## config.mk

```make
export PLATFORM = ihp-sg13g2
export DESIGN_NAME = rx_alu_frame_assembler
export DESIGN_NICKNAME = d
export VERILOG_FILES = /design/src/rtl/rx_alu_frame_assembler.sv
export SDC_FILE = /design/constraint.sdc
export NUM_CORES = 1
export LEC_CHECK = 0
export BUFFER_PORTS_ARGS = -buffer_cell sg13g2_buf_2
export CAP_MARGIN = 30
export CORE_MARGIN = 20
export CORE_UTILIZATION = 35
export CTS_BUF_LIST = sg13g2_buf_16
export CTS_CLUSTER_SIZE = 8
export DETAILED_ROUTE_END_ITERATION = 16
export PLACE_DENSITY_LB_ADDON = 0.15
export SLEW_MARGIN = 10
export SYNTH_ARGS = -nofsm -noshare
export SYNTH_HDL_FRONTEND = slang
export SYNTH_SLANG_ARGS = --single-unit
```

## constraint.sdc

```tcl
create_clock -name i_clk -period 1.1 [get_ports i_clk]
set_input_delay 0.055 -clock i_clk [delete_from_list [all_inputs] [get_ports i_clk]]
set_output_delay 0.055 -clock i_clk [all_outputs]
set_load 0.005 [all_outputs]
```

## src/rtl/rx_alu_frame_assembler.sv

```systemverilog
// rx_alu_frame_assembler
// Assembles {operand A, operand B, opcode} from consecutive UART bytes and
// commits the whole frame atomically, presenting it with a valid/ack handshake.
// Optional feature: define RX_ALU_TIMEOUT_EN to discard partial frames after
// TIMEOUT_CYCLES idle cycles and pulse o_error.
module rx_alu_frame_assembler #(
    parameter int NB_DATA        = 8,
    parameter int NB_OP_BYTES    = 2,
    parameter int TIMEOUT_CYCLES = 50000
) (
    input  logic                           i_clk,
    input  logic                           i_reset,
    input  logic [NB_DATA-1:0]             i_rx_data,
    input  logic                           i_rx_done,
    input  logic                           i_ack,
    output logic [NB_DATA*NB_OP_BYTES-1:0] o_operandoA,
    output logic [NB_DATA*NB_OP_BYTES-1:0] o_operandoB,
    output logic [NB_DATA-1:0]             o_opcode,
    output logic                           o_valid,
    output logic                           o_busy,
    output logic                           o_overrun,
    output logic                           o_error
);

    localparam int NB_OPND = NB_DATA * NB_OP_BYTES;
    localparam int CNT_W   = (NB_OP_BYTES > 1) ? $clog2(NB_OP_BYTES) : 1;
    localparam logic [CNT_W-1:0] CNT_LAST = CNT_W'(NB_OP_BYTES - 1);

    if (NB_OP_BYTES < 1 || TIMEOUT_CYCLES < 2) begin : g_bad_cfg
        $error("rx_alu_frame_assembler: NB_OP_BYTES must be >= 1 and TIMEOUT_CYCLES >= 2");
    end

    typedef enum logic [1:0] {
        S_A,
        S_B,
        S_OP,
        S_HOLD
    } state_t;

    state_t             state_q, state_d;
    logic [CNT_W-1:0]   cnt_q, cnt_d;
    logic [NB_OPND-1:0] shadow_a_q, shadow_a_d;
    logic [NB_OPND-1:0] shadow_b_q, shadow_b_d;
    logic [NB_OPND-1:0] opnd_a_q, opnd_a_d;
    logic [NB_OPND-1:0] opnd_b_q, opnd_b_d;
    logic [NB_DATA-1:0] opcode_q, opcode_d;
    logic               valid_q, valid_d;
    logic               overrun_q, overrun_d;
    logic               busy;
    logic               timeout_hit;

    assign busy = (state_q == S_B) || (state_q == S_OP) ||
                  ((state_q == S_A) && (cnt_q != '0));

`ifdef RX_ALU_TIMEOUT_EN
    localparam int TMO_W = $clog2(TIMEOUT_CYCLES);
    localparam logic [TMO_W-1:0] TMO_LAST = TMO_W'(TIMEOUT_CYCLES - 1);

    logic [TMO_W-1:0] tmo_q;
    logic             error_q;

    // Expiry needs an idle cycle: a strobe on the last cycle keeps the frame alive.
    assign timeout_hit = busy && !i_rx_done && (tmo_q == TMO_LAST);

    // Idle-cycle counter for partial frames and the one-cycle error pulse.
    always_ff @(posedge i_clk) begin
        if (!i_reset) begin
            tmo_q   <= '0;
            error_q <= 1'b0;
        end else begin
            error_q <= timeout_hit;
            if (!busy || i_rx_done || timeout_hit)
                tmo_q <= '0;
            else
                tmo_q <= tmo_q + TMO_W'(1);
        end
    end

    assign o_error = error_q;
`else
    assign timeout_hit = 1'b0;
    assign o_error     = 1'b0;
`endif

    // Next-state logic: byte capture, commit and handshake.
    always_comb begin
        state_d    = state_q;
        cnt_d      = cnt_q;
        shadow_a_d = shadow_a_q;
        shadow_b_d = shadow_b_q;
        opnd_a_d   = opnd_a_q;
        opnd_b_d   = opnd_b_q;
        opcode_d   = opcode_q;
        valid_d    = valid_q;
        overrun_d  = overrun_q;

        unique case (state_q)
            S_A: begin
                if (i_rx_done) begin
                    shadow_a_d[int'(cnt_q)*NB_DATA +: NB_DATA] = i_rx_data;
                    if (cnt_q == CNT_LAST) begin
                        cnt_d   = '0;
                        state_d = S_B;
                    end else begin
                        cnt_d = cnt_q + CNT_W'(1);
                    end
                end
            end
            S_B: begin
                if (i_rx_done) begin
                    shadow_b_d[int'(cnt_q)*NB_DATA +: NB_DATA] = i_rx_data;
                    if (cnt_q == CNT_LAST) begin
                        cnt_d   = '0;
                        state_d = S_OP;
                    end else begin
                        cnt_d = cnt_q + CNT_W'(1);
                    end
                end
            end
            S_OP: begin
                if (i_rx_done) begin
                    opnd_a_d = shadow_a_q;
                    opnd_b_d = shadow_b_q;
                    opcode_d = i_rx_data;
                    valid_d  = 1'b1;
                    state_d  = S_HOLD;
                end
            end
            S_HOLD: begin
                if (i_ack) begin
                    valid_d = 1'b0;
                    state_d = S_A;
                    cnt_d   = '0;
                    if (i_rx_done) begin
                        // Byte arriving with the ack is slot 0 of the next A.
                        shadow_a_d[NB_DATA-1:0] = i_rx_data;
                        if (CNT_LAST == '0) begin
                            state_d = S_B;
                        end else begin
                            cnt_d = CNT_W'(1);
                        end
                    end
                end else if (i_rx_done) begin
                    overrun_d = 1'b1;
                end
            end
            default: state_d = S_A;
        endcase

        if (timeout_hit) begin
            state_d = S_A;
            cnt_d   = '0;
        end
    end

    // State and datapath registers with synchronous active-low reset.
    always_ff @(posedge i_clk) begin
        if (!i_reset) begin
            state_q    <= S_A;
            cnt_q      <= '0;
            shadow_a_q <= '0;
            shadow_b_q <= '0;
            opnd_a_q   <= '0;
            opnd_b_q   <= '0;
            opcode_q   <= '0;
            valid_q    <= 1'b0;
            overrun_q  <= 1'b0;
        end else begin
            state_q    <= state_d;
            cnt_q      <= cnt_d;
            shadow_a_q <= shadow_a_d;
            shadow_b_q <= shadow_b_d;
            opnd_a_q   <= opnd_a_d;
            opnd_b_q   <= opnd_b_d;
            opcode_q   <= opcode_d;
            valid_q    <= valid_d;
            overrun_q  <= overrun_d;
        end
    end

    assign o_operandoA = opnd_a_q;
    assign o_operandoB = opnd_b_q;
    assign o_opcode    = opcode_q;
    assign o_valid     = valid_q;
    assign o_busy      = busy;
    assign o_overrun   = overrun_q;

endmodule

```

## Yosys cells after proc, flatten, opt, wreduce, memory -nomap -nowiden

Index checks and enable logic that the tools add are counted.

| storage, ports and cells | value |
|---|---|
| register bits after elaboration | 77 |
| logic and storage cells | 63 |

| cells by class | value |
|---|---|
| shifts and indexed selects | 2 |
| mux-type cells | 21 |
| $add $sub $neg | 2 |
| reduce and logical (&&, ||, !) cells | 16 |
| equal/unequal tests | 11 |
| bitwise logic cells | 1 |

Operators by type and width:

| cell | number |
|---|---|
| 4-bit negator with 33-bit output | 1 |
| 8-bit by 33-bit variable shift with 16-bit output, first input constant | 1 |
| 8-bit by 33-bit indexed part select with 16-bit output | 1 |
| 16-bit bitwise mux | 2 |
| 8-bit two-way mux | 3 |
| 8-bit one-hot mux with 2 select lines | 1 |
| 2-bit != test, second input constant | 7 |
| 2-bit two-way mux | 6 |
| 3-bit AND reduction | 3 |
| 2-bit one-hot mux with 4 select lines | 1 |
| 1-bit two-way mux | 6 |
| 2-bit AND reduction | 3 |
| 6-bit AND reduction | 1 |
| 2-bit nonzero test | 3 |
| 2-bit equality test, second input constant | 2 |
| 1-bit one-hot mux with 2 select lines | 2 |
| 4-bit AND reduction | 1 |
| 2-bit by 1-bit equality test with 1-bit output, second input constant | 1 |
| 2-bit logical NOT | 1 |
| 1-bit logical OR | 2 |
| 2-bit by 1-bit != test with 1-bit output, second input constant | 1 |
| 2-bit OR reduction | 1 |
| 1-bit adder, second input constant | 1 |
| 1-bit logical AND | 1 |
| 1-bit inverter | 1 |

## Depth between registers and ports, before layout

Gate-level depths: netlist of run 1.

| depth | value |
|---|---|
| word-level depth | 5 |
| mapped depth | 6 |
| depth with buffers taken out | 3 |

## Least setup slack after synthesis of run 1

Ideal clock, no wire load.

| timing | value |
|---|---|
| kind | flip-flop to flip-flop |
| start | register state_q[1] |
| end | register shadow_a_q[0] |
| path slack | 0.160 ns |
| clock period less this slack | 0.940 ns |
| buffers on the path | 3 |
| library setup time | 0.122 ns |
| data arrival time | 0.818 ns |
| stages on the path, launching flop included | 7 |
| cells stage by stage | dfrbpq_1 -> buf_8 -> or2_1 -> buf_4 -> o21ai_1 -> buf_4 -> mux2_1 |

| between the ends | value |
|---|---|
| longest elaborated chain between the ends | 3 |
| elaborated cells on any way between the ends | 8 |

RTL lines:

| what | line | source |
|---|---|---|
| from (decl) | 40 | `state_t state_q, state_d;` |
| from (signal assigned) | 169 | `state_q <= state_d;` |
| 2-bit equality test or 2-bit logical NOT (tied branches) | 97 | `unique case (state_q)` |
| 2-bit != test (no source line) or 2-bit nonzero test (tied branches) | -- |  |
| 4-bit AND reduction (no source line) | -- |  |
| to (signal assigned) | 171 | `shadow_a_q <= shadow_a_d;` |
| to (decl) | 42 | `logic [NB_OPND-1:0] shadow_a_q, shadow_a_d;` |

Parallel ways exist; a longest one is shown, timed or not.
A chain may end at the register's enable or synchronous reset.

## Worst setup path after layout of run 1

| timing | value |
|---|---|
| start | register state_q[0] |
| end | register shadow_b_q[0] |

| between the ends | value |
|---|---|
| longest elaborated chain between the ends | 2 |

RTL lines:

| what | line | source |
|---|---|---|
| 2-bit by 1-bit equality test with 1-bit output | 97 |  |
| 2-bit AND reduction (no source line) | -- |  |
| to (signal assigned) | 172 | `shadow_b_q <= shadow_b_d;` |
| to (decl) | 43 | `logic [NB_OPND-1:0] shadow_b_q, shadow_b_d;` |

Every way passes these cells.

==> metrics.txt, run 1 <==
Net Switching 1140 uW; unrepaired setup endpoints after global routing false; Antenna diodes 0; Critical Path Sink Type flip-flop; n_taps 0; DP HPWL 10100 um; Hold Path Origin i_reset; worst hold path class input pin to flip-flop; CTS Buf Count 17; Max stage delay on crit path 0.26 ns; die width 175 um; Slew Limit Fails 0; Worst-Skew Late Latency 0.21 ns; Max Fanout on Critical Path 8; Buf+Inv Stages, Crit Path 2; vias in the first global route 3218; Fin Setup TNS 0 ns; initial DRC count 124; worst hold margin 0.0433 ns; Core Rows 35; Die Area 30800 um2; max_slew headroom 0.875; CP dominant cell by count buf_2; min Tclk post-route 1.01 ns; syn avg cell area 17.5 um2; clk sink count 77; Core ar. 17800 um2; RR Endpoint shadow_b_q[0]; GRT Total Usage 0.0598; Synth top area share 0.587; port bufs 54; Clock Path Buffers 2; DRC viols 0; Final nets 546; FF/Latch Area 3770 um2; Period Utilization, post-route 0.919; first-pass GRT wire length 20800 um; PnR worst setup slack 0.0890 ns; largest net degree at the start of global routing 17; CTS-repair resized insts 0; Hold Path Cell Cnt 3; fillcell total 1101; clock slew at reported path FFs 0.02 ns; r2r setup slk 0.09 ns; Crit. path cell count 5; initial antenna violation count 0; Slew @ Worst Pin 0.312 ns; Vias/cell 5.55; P_int 6200 uW; post-synth top area cell dfrbpq_1; Yosys cell types 27; hold buffer count at CTS 0; max-fanout violation count 1; Fmax 989 MHz; drt first pass iters 4; CP delay by family, top buffers and inverters; cell area after layout 8370 um2; #FFs+latches synth 77; CP arrival 1.09 ns; Area after DPL 7580 um2; total gr overflow 0; CTS tree done; clock root buffer buf_16; pre-CTS setup slack 0.0985 ns; CP Cell Sequence buf_2, and2_1, buf_2, nand3_1, a21oi_1; WL final 13000 um; Chip Height 175 um; Multi-input gate area 2280 um2; failing checks max-fanout violations; WL Metal2 6850 um; Critical Path RT 1.18 ns; final setup vio count 0; Cell Pwr Density 876 nW/um2; sequential share of power 0.529; via count 2971; Pleak 0.629 uW; Tot Pwr 7340 uW; Ports 56; post-CTS setup buffers 0; post-synthesis sequential area ratio 0.587; Worst VDD drop 8.55 mV; Synth Flop Type dfrbpq_1; max-cap viol count 0; Logic pwr share 0.041; critical setup path kind flip-flop to flip-flop; R2R depth 5; area added between synthesis and finish 30.3%; clock group share of total power 0.430; status complete, but fails checks; leading post-synthesis cells by cell area dfrbpq_1 (59%), a21oi_1 (9.7%), nand3_1 (9.2%); Slowest cell on crit path dfrbpq_1; share of cells above drive strength 1 0.170; final RePlAce weighted congestion 0.485; hold endpoint cnt_q; Metal4 wire len 226 um; Metal3 routed WL 5890 um; startpoint types flip-flop; YS warnings 1; starting density of the core 0.360; H-tree levels 4; synthesized instance count 368; Cell Area, Synth 6420 um2; Routed Antenna Nets 0; skew final 0.00352 ns; Routed WL per cell 24.2 um; Final Hold Fails 0; switch share 0.155; RR Startpoint state_q[0]
==> per-layer routing <==
layer | up-vias | part of all wire | global-route usage
Metal1 | 1589 | - | -
Metal2 | 1348 | 0.53 | 0.144
Metal3 | 34 | 0.45 | 0.100
Metal4 | 0 | 0.017 | 0
Metal5 | - | 0 | 0
==> worst register-to-register path: stages (launching register included) <==
cell,delay [ns]
dfrbpq_1,0.26
buf_2,0.16
and2_1,0.12
buf_2,0.13
nand3_1,0.10
a21oi_1,0.10
==> sequential cells by signal (all words and copies together), names as in the netlist <==
register     count
o_valid          1
shadow_b_q      16
o_opcode         8
cnt_q            1
state_q          2
o_overrun        1
shadow_a_q      16
o_operandoA     16
o_operandoB     16
==> through the flow <==
| step | util | cells |
|---|---|---|
| 3_3_place_gp | 0.425 | 515 |
| 4_1_cts | 0.469 | 535 |
| 6_report | 0.469 | 535 |
| 2_1_floorplan | - | 444 |
| 3_5_place_dp | 0.425 | 515 |
| 5_1_grt | 0.469 | 535 |
==> power by group through the flow <==
stage	Sequential, uW	Clock (uW)	Combinational [uW]
finish	3880	3150	301
global route	3880	3310	340
CTS	3880	3200	302
detailed placement	3910	0	300
global placement	3910	0	300
floorplan	3900	0	201
==> synth_stat cells (4+ instances only) <==
master and number:
nor2_1 4, nand3_1 65, nand2_1 43, o21ai_1 27, dfrbpq_1 77, buf_1 19, and2_1 17, mux2_1 8
buf_2 13, a21oi_1 69
==> placed cells by master (no fill, tap or decap) <==
cell type	netlist	layout
nand4_1	1	1
buf_16	0	17
nor3_1	1	1
buf_8	2	1
tielo	1	1
or2_1	3	3
buf_2	13	65
nor2b_1	1	1
nor2b_2	2	2
buf_4	3	5
mux2_1	8	8
nand3b_1	1	1
inv_1	3	6
nand3_1	65	65
a22oi_1	1	1
and2_1	17	17
tiehi	1	77
a21oi_1	69	69
and3_1	1	1
nor2_1	4	4
nand2b_1	2	2
nand2_1	43	43
a221oi_1	1	1
buf_1	19	37
nand2_2	1	1
o21ai_1	27	27
dfrbpq_1	77	77
a21o_1	1	1
==> final cells by class <==
type,count,area share
Multi-Input combinational cell,249,0.272
Sequential cell,77,0.451
Clock buffer,17,0.0921
Inverter,3,0.00195
Tie cell,78,0.0676
Clock inverter,3,0.00195
Timing Repair Buffer,108,0.114
==> worst max path at each step <==
stage                from               to  slack, ns
6_report       state_q[0]    shadow_b_q[0]       0.09
3_5_place_dp   state_q[1]   o_operandoB[8]        0.1
2_1_floorplan  state_q[1]    shadow_a_q[0]       0.16
3_3_place_gp   state_q[0]    shadow_b_q[4]       0.13
4_1_cts        state_q[1]  o_operandoA[12]       0.09
5_1_grt        state_q[1]   o_operandoA[7]      0.004
==> cells by family (layout without fill, tap and decap cells) <==
logic type	count (synthesis)	in the layout	synth area share
AO/OA/AOI/OAI	99	99	0.141
buffers and inverters	40	131	0.0565
flip-flops	77	77	0.587
multiplexers	8	8	0.0226
other	2	78	0.00226
AND/OR/NAND/NOR	142	142	0.190
Note: power is estimated with default switching activity, not from simulation.
==> run 2: changes to the inputs <==
==> constraint.sdc (replaced) <==
create_clock -name i_clk -period 0.95 [get_ports i_clk]
set_input_delay 0.0475 -clock i_clk [delete_from_list [all_inputs] [get_ports i_clk]]
set_output_delay 0.0475 -clock i_clk [all_outputs]
set_load 0.005 [all_outputs]
==> run 2 against run 1 <==
Effect of this change: the run still ends with max-fanout violations unresolved; die area unchanged; first-iteration DRC count decreased by 10%; routed wire length increased by 1.4%; utilization increased by 1.5 points; flip-flop and latch count unchanged.
==> metrics.txt, run 2 (same netlist as run 1, synthesis figures left out) <==
status complete, but fails checks; failing checks max-fanout violations; CP dominant cell by count buf_2; Final Hold Fails 0 (unchanged); Routed Antenna Nets 0 (unchanged); CP arrival 0.97 ns (-0.12 ns); Max Fanout on Critical Path 7 (-1); Ports 56 (unchanged); Worst VDD drop 15.5 mV (+81%); final RePlAce weighted congestion 0.483 (-0.39%); Critical Path Sink Type flip-flop; initial DRC count 111 (-10%); starting density of the core 0.360 (unchanged); clock slew at reported path FFs 0.02 ns (about the same); H-tree levels 4 (unchanged); Slew Limit Fails 0 (unchanged); fillcell total 1064 (-3.4%); max-fanout violation count 1 (unchanged); Cell Pwr Density 988 nW/um2 (+13%); die width 175 um (unchanged); vias in the first global route 3141 (-2.4%); share of cells above drive strength 1 0.209 (+0.0387); total gr overflow 0 (unchanged); via count 2950 (-0.71%); Die Area 30800 um2 (unchanged); Antenna diodes 0 (unchanged); Buf+Inv Stages, Crit Path 2 (unchanged); critical setup path kind flip-flop to flip-flop; Core Rows 35 (unchanged); max_slew headroom 0.918 (+0.0430); Max stage delay on crit path 0.21 ns (-0.05 ns); final core utilization 0.485 (+0.0155); hold buffer count at CTS 0 (unchanged); Core ar. 17800 um2 (unchanged); CTS Buf Count 17 (unchanged); DRC viols 0 (unchanged); clk sink count 77 (unchanged); GRT Total Usage 0.0592 (-0.000608); initial antenna violation count 0 (unchanged); Slowest cell on crit path dfrbpq_2; Final nets 557 (+2.0%); Clock Path Buffers 2 (unchanged); unrepaired setup endpoints after global routing true; WL final 13200 um (+1.4%); area added between synthesis and finish 34.6%; largest net degree at the start of global routing 17 (unchanged); Worst-Skew Late Latency 0.21 ns (about the same); Slew @ Worst Pin 0.204 ns (-0.108 ns); final setup vio count 0 (unchanged); Pleak 0.623 uW (-1.0%); Critical Path RT 1.01 ns (-0.17 ns); port bufs 54 (unchanged); worst hold path class input pin to flip-flop; first-pass GRT wire length 20500 um (-1.3%); drt first pass iters 4 (unchanged); CTS tree done; most frequent cells in the layout tiehi (77), dfrbpq_1 (76), buf_2 (75); DP HPWL 10000 um (-0.45%); commonest non-fill, non-tap cell in the layout tiehi; CP Cell Sequence buf_2, buf_2, nand2_1, a21o_1, a221oi_1; n_taps 0 (unchanged); Period Utilization, post-route 0.953 (+0.0338); Vias/cell 5.40 (-2.7%); Fmax 1100 MHz (+12%); skew final 0.00337 ns (-0.000150 ns); startpoint types flip-flop; Chip Height 175 um (unchanged); CP delay by family, top compound AO/OA/AOI/OAI gates; Tot Pwr 8550 uW (+16%); Routed WL per cell 24.1 um (-0.62%); min Tclk post-route 0.905 ns (-0.106 ns); max-cap viol count 0 (unchanged); clock root buffer buf_16
run 2: worst reg2reg max path, stage delays in order (launching register included):
cell and delay (ns):
dfrbpq_2 0.21, buf_2 0.10, buf_2 0.10, nand2_1 0.09, a21o_1 0.14, a221oi_1 0.13
run 2: metrics by stage:
stage | hold slack, ns | worst slack (ns) | cells | instance area (um2) | setup TNS, ns
final | 0.0712 | 0.0447 | 546 | 8650 | 0
after global placement | 0.279 | 0.0231 | 526 | 7800 | 0
after floorplan | 0.154 | 0.0104 | 444 | 6980 | 0
after global routing | 0.0668 | -0.0147 | 546 | 8650 | -0.0266
after CTS | 0.0627 | 0.0181 | 545 | 8590 | 0
after detailed placement | 0.279 | 0.0305 | 526 | 7800 | 0
run 2: power breakdown:
group	switching [uW]	internal (uW)
Sequential	23.5	4470
Clock	1080	2590
Combinational	234	155
run 2: layout make-up:
cell class / count / area [um2] / share of cell area
clock buffers: 17 / 771 / 0.0892
clock inverters: 3 / 16.3 / 0.00189
inverters: 3 / 16.3 / 0.00189
multi-input cells: 249 / 2280 / 0.264
flip-flops and latches: 77 / 3770 / 0.436
tie cells: 78 / 566 / 0.0655
repair buffers: 119 / 1220 / 0.141
run 2: path summary, 6_finish.rpt:
path | from | end | slack (ns) | cells after the start
max reg2reg | state_q[0] | cnt_q | 0.04 | 5
min reg2reg | o_overrun | o_overrun | 0.28 | 2
max | state_q[0] | cnt_q | 0.04 | 5
min | i_rx_data[6] | shadow_b_q[6] | 0.07 | 3
run 2: what timing repair did:
item | in CTS | in global routing
pin swaps | 0 | 1
gates resized for setup | 1 | 10
setup endpoints to repair | 1 | 36
setup buffers | 0 | 1
run 2: routing by layer:
layer,global-route usage,routed length (um),vias up,share of wire
Metal1,-,-,1609,-
Metal2,0.143,6990,1292,0.53
Metal3,0.0988,5900,49,0.45
Metal4,0,273,0,0.021
Metal5,0,0,-,0
==> run 3: changes to the inputs <==
--- a/config.mk
+++ b/config.mk
@@ -5,7 +5,7 @@
 export SDC_FILE = /design/constraint.sdc
 export NUM_CORES = 1
 export LEC_CHECK = 0
-export BUFFER_PORTS_ARGS = -buffer_cell sg13g2_buf_2
+export BUFFER_PORTS_ARGS = -buffer_cell sg13g2_buf_4
 export CAP_MARGIN = 30
 export CORE_MARGIN = 20
 export CORE_UTILIZATION = 35
==> run 3 against run 2 <==
Effect of this change: the run still ends with max-fanout violations unresolved; non-clock buffer count rose by 7; routed wire length down 0.46%; first-iteration DRC count up 3.6%; critical path type unchanged; largest cell class unchanged.
==> metrics.txt, run 3 (same netlist as run 1, synthesis figures left out) <==
critical setup path kind flip-flop to flip-flop; Clock Path Buffers 2 (unchanged); unrepaired setup endpoints after global routing false; area added between synthesis and finish 40.0%; Pleak 0.614 uW (-1.3%); most frequent cells in the layout tiehi (77), dfrbpq_1 (75), a21oi_1 (68); final RePlAce weighted congestion 0.484 (+0.14%); initial antenna violation count 0 (unchanged); clk sink count 77 (unchanged); CP arrival 0.99 ns (+0.02 ns); port bufs 54 (unchanged); max_slew headroom 0.932 (+0.0136); DP HPWL 10100 um (+0.64%); hold buffer count at CTS 0 (unchanged); Fin Setup TNS 0 ns (unchanged); Fmax 1120 MHz (+1.3%); drt first pass iters 4 (unchanged); Worst-Skew Late Latency 0.21 ns (about the same); Critical Path Sink Type flip-flop; Antenna diodes 0 (unchanged); status complete, but fails checks; failing checks max-fanout violations; CTS Buf Count 17 (unchanged); Routed WL per cell 23.7 um (-1.7%); Tot Pwr 8550 uW (about the same); commonest non-fill, non-tap cell in the layout tiehi; clock slew at reported path FFs 0.02 ns (about the same); pre-CTS setup slack -0.0104 ns (-0.0409 ns); first-pass GRT wire length 20800 um (+1.3%); share of cells above drive strength 1 0.204 (-0.00445); DRC viols 0 (unchanged); Final Hold Fails 0 (unchanged); vias in the first global route 3160 (+0.60%); worst hold path class input pin to flip-flop; clock root buffer buf_16; Chip Height 175 um (unchanged); via count 2942 (-0.27%); fillcell total 1028 (-3.4%); largest net degree at the start of global routing 17 (unchanged); die width 175 um (unchanged); max-cap viol count 0 (unchanged); Period Utilization, post-route 0.941 (-0.0124); min Tclk post-route 0.893 ns (-0.0118 ns); Core Rows 35 (unchanged); H-tree levels 4 (unchanged); initial DRC count 115 (+3.6%); worst hold margin 0.0336 ns (-0.0376 ns); starting density of the core 0.360 (unchanged); Vias/cell 5.32 (-1.5%); PnR worst setup slack 0.0565 ns (+0.0118 ns); final setup vio count 0 (unchanged); total gr overflow 0 (unchanged); Critical Path RT 1.05 ns (+0.04 ns); Ports 56 (unchanged); startpoint types flip-flop; max-fanout violation count 1 (unchanged); GRT Total Usage 0.0600 (+0.000864); skew final 0.00482 ns (+0.00145 ns); Core ar. 17800 um2 (unchanged); Final Instance Count excl. Fillers 553 (+1.3%); CTS tree done; Slew Limit Fails 0 (unchanged); Placed Cells 528 (+0.38%); WL final 13100 um (-0.46%); Final nets 564 (+1.3%); Cell Pwr Density 951 nW/um2 (-3.8%); Die Area 30800 um2 (unchanged); n_taps 0 (unchanged); Worst VDD drop 18.0 mV (+16%); Max Fanout on Critical Path 8 (+1); Slew @ Worst Pin 0.170 ns (-0.0342 ns); Routed Antenna Nets 0 (unchanged)
run 3: report_power, final:
group          internal (uW)  switching [uW]
Clock                   2580            1050
Sequential              4470            24.3
Combinational            182             239
run 3: critical path, cell delays in order (launching register included):
cell	delay (ns)
dfrbpq_1	0.21
or2_1	0.15
o21ai_1	0.14
buf_8	0.13
mux2_1	0.16
run 3: metrics by stage:
stage | util | instance area (um2)
2_1_floorplan | - | 6980
3_3_place_gp | 0.454 | 8100
3_5_place_dp | 0.454 | 8100
4_1_cts | 0.499 | 8900
5_1_grt | 0.504 | 8990
6_report | 0.504 | 8990
run 3: path summary, 6_finish.rpt:
path / startpoint / slack, ns / end / cells after the start
worst max-delay path: cnt_q / 0.06 / shadow_a_q[1] / 4
worst min-delay path: i_rx_data[7] / 0.03 / shadow_a_q[15] / 3
worst max register to register: cnt_q / 0.06 / shadow_a_q[1] / 4
worst min register to register: o_overrun / 0.28 / o_overrun / 2
run 3: timing repair:
action / 4_1_cts / 5_1_grt
pin swaps: 0 / 2
endpoints found under the setup margin: 6 / 66
setup buffers: 1 / 4
resized for setup: 2 / 12
run 3: layer usage:
metal,up-vias,global-route usage,wire (um)
Metal1,1618,-,-
Metal5,-,0,0
Metal4,0,0,166
Metal2,1290,0.151,7190
Metal3,34,0.0954,5740
run 3: layout make-up:
type / count / area, um2 / share of cell area
Sequential cell: 77 / 3780 / 0.420
Multi-Input combinational cell: 249 / 2290 / 0.254
Timing Repair Buffer: 126 / 1560 / 0.174
Clock buffer: 17 / 771 / 0.0857
Tie cell: 78 / 566 / 0.0629
Clock inverter: 3 / 16.3 / 0.00182
Inverter: 3 / 16.3 / 0.00182
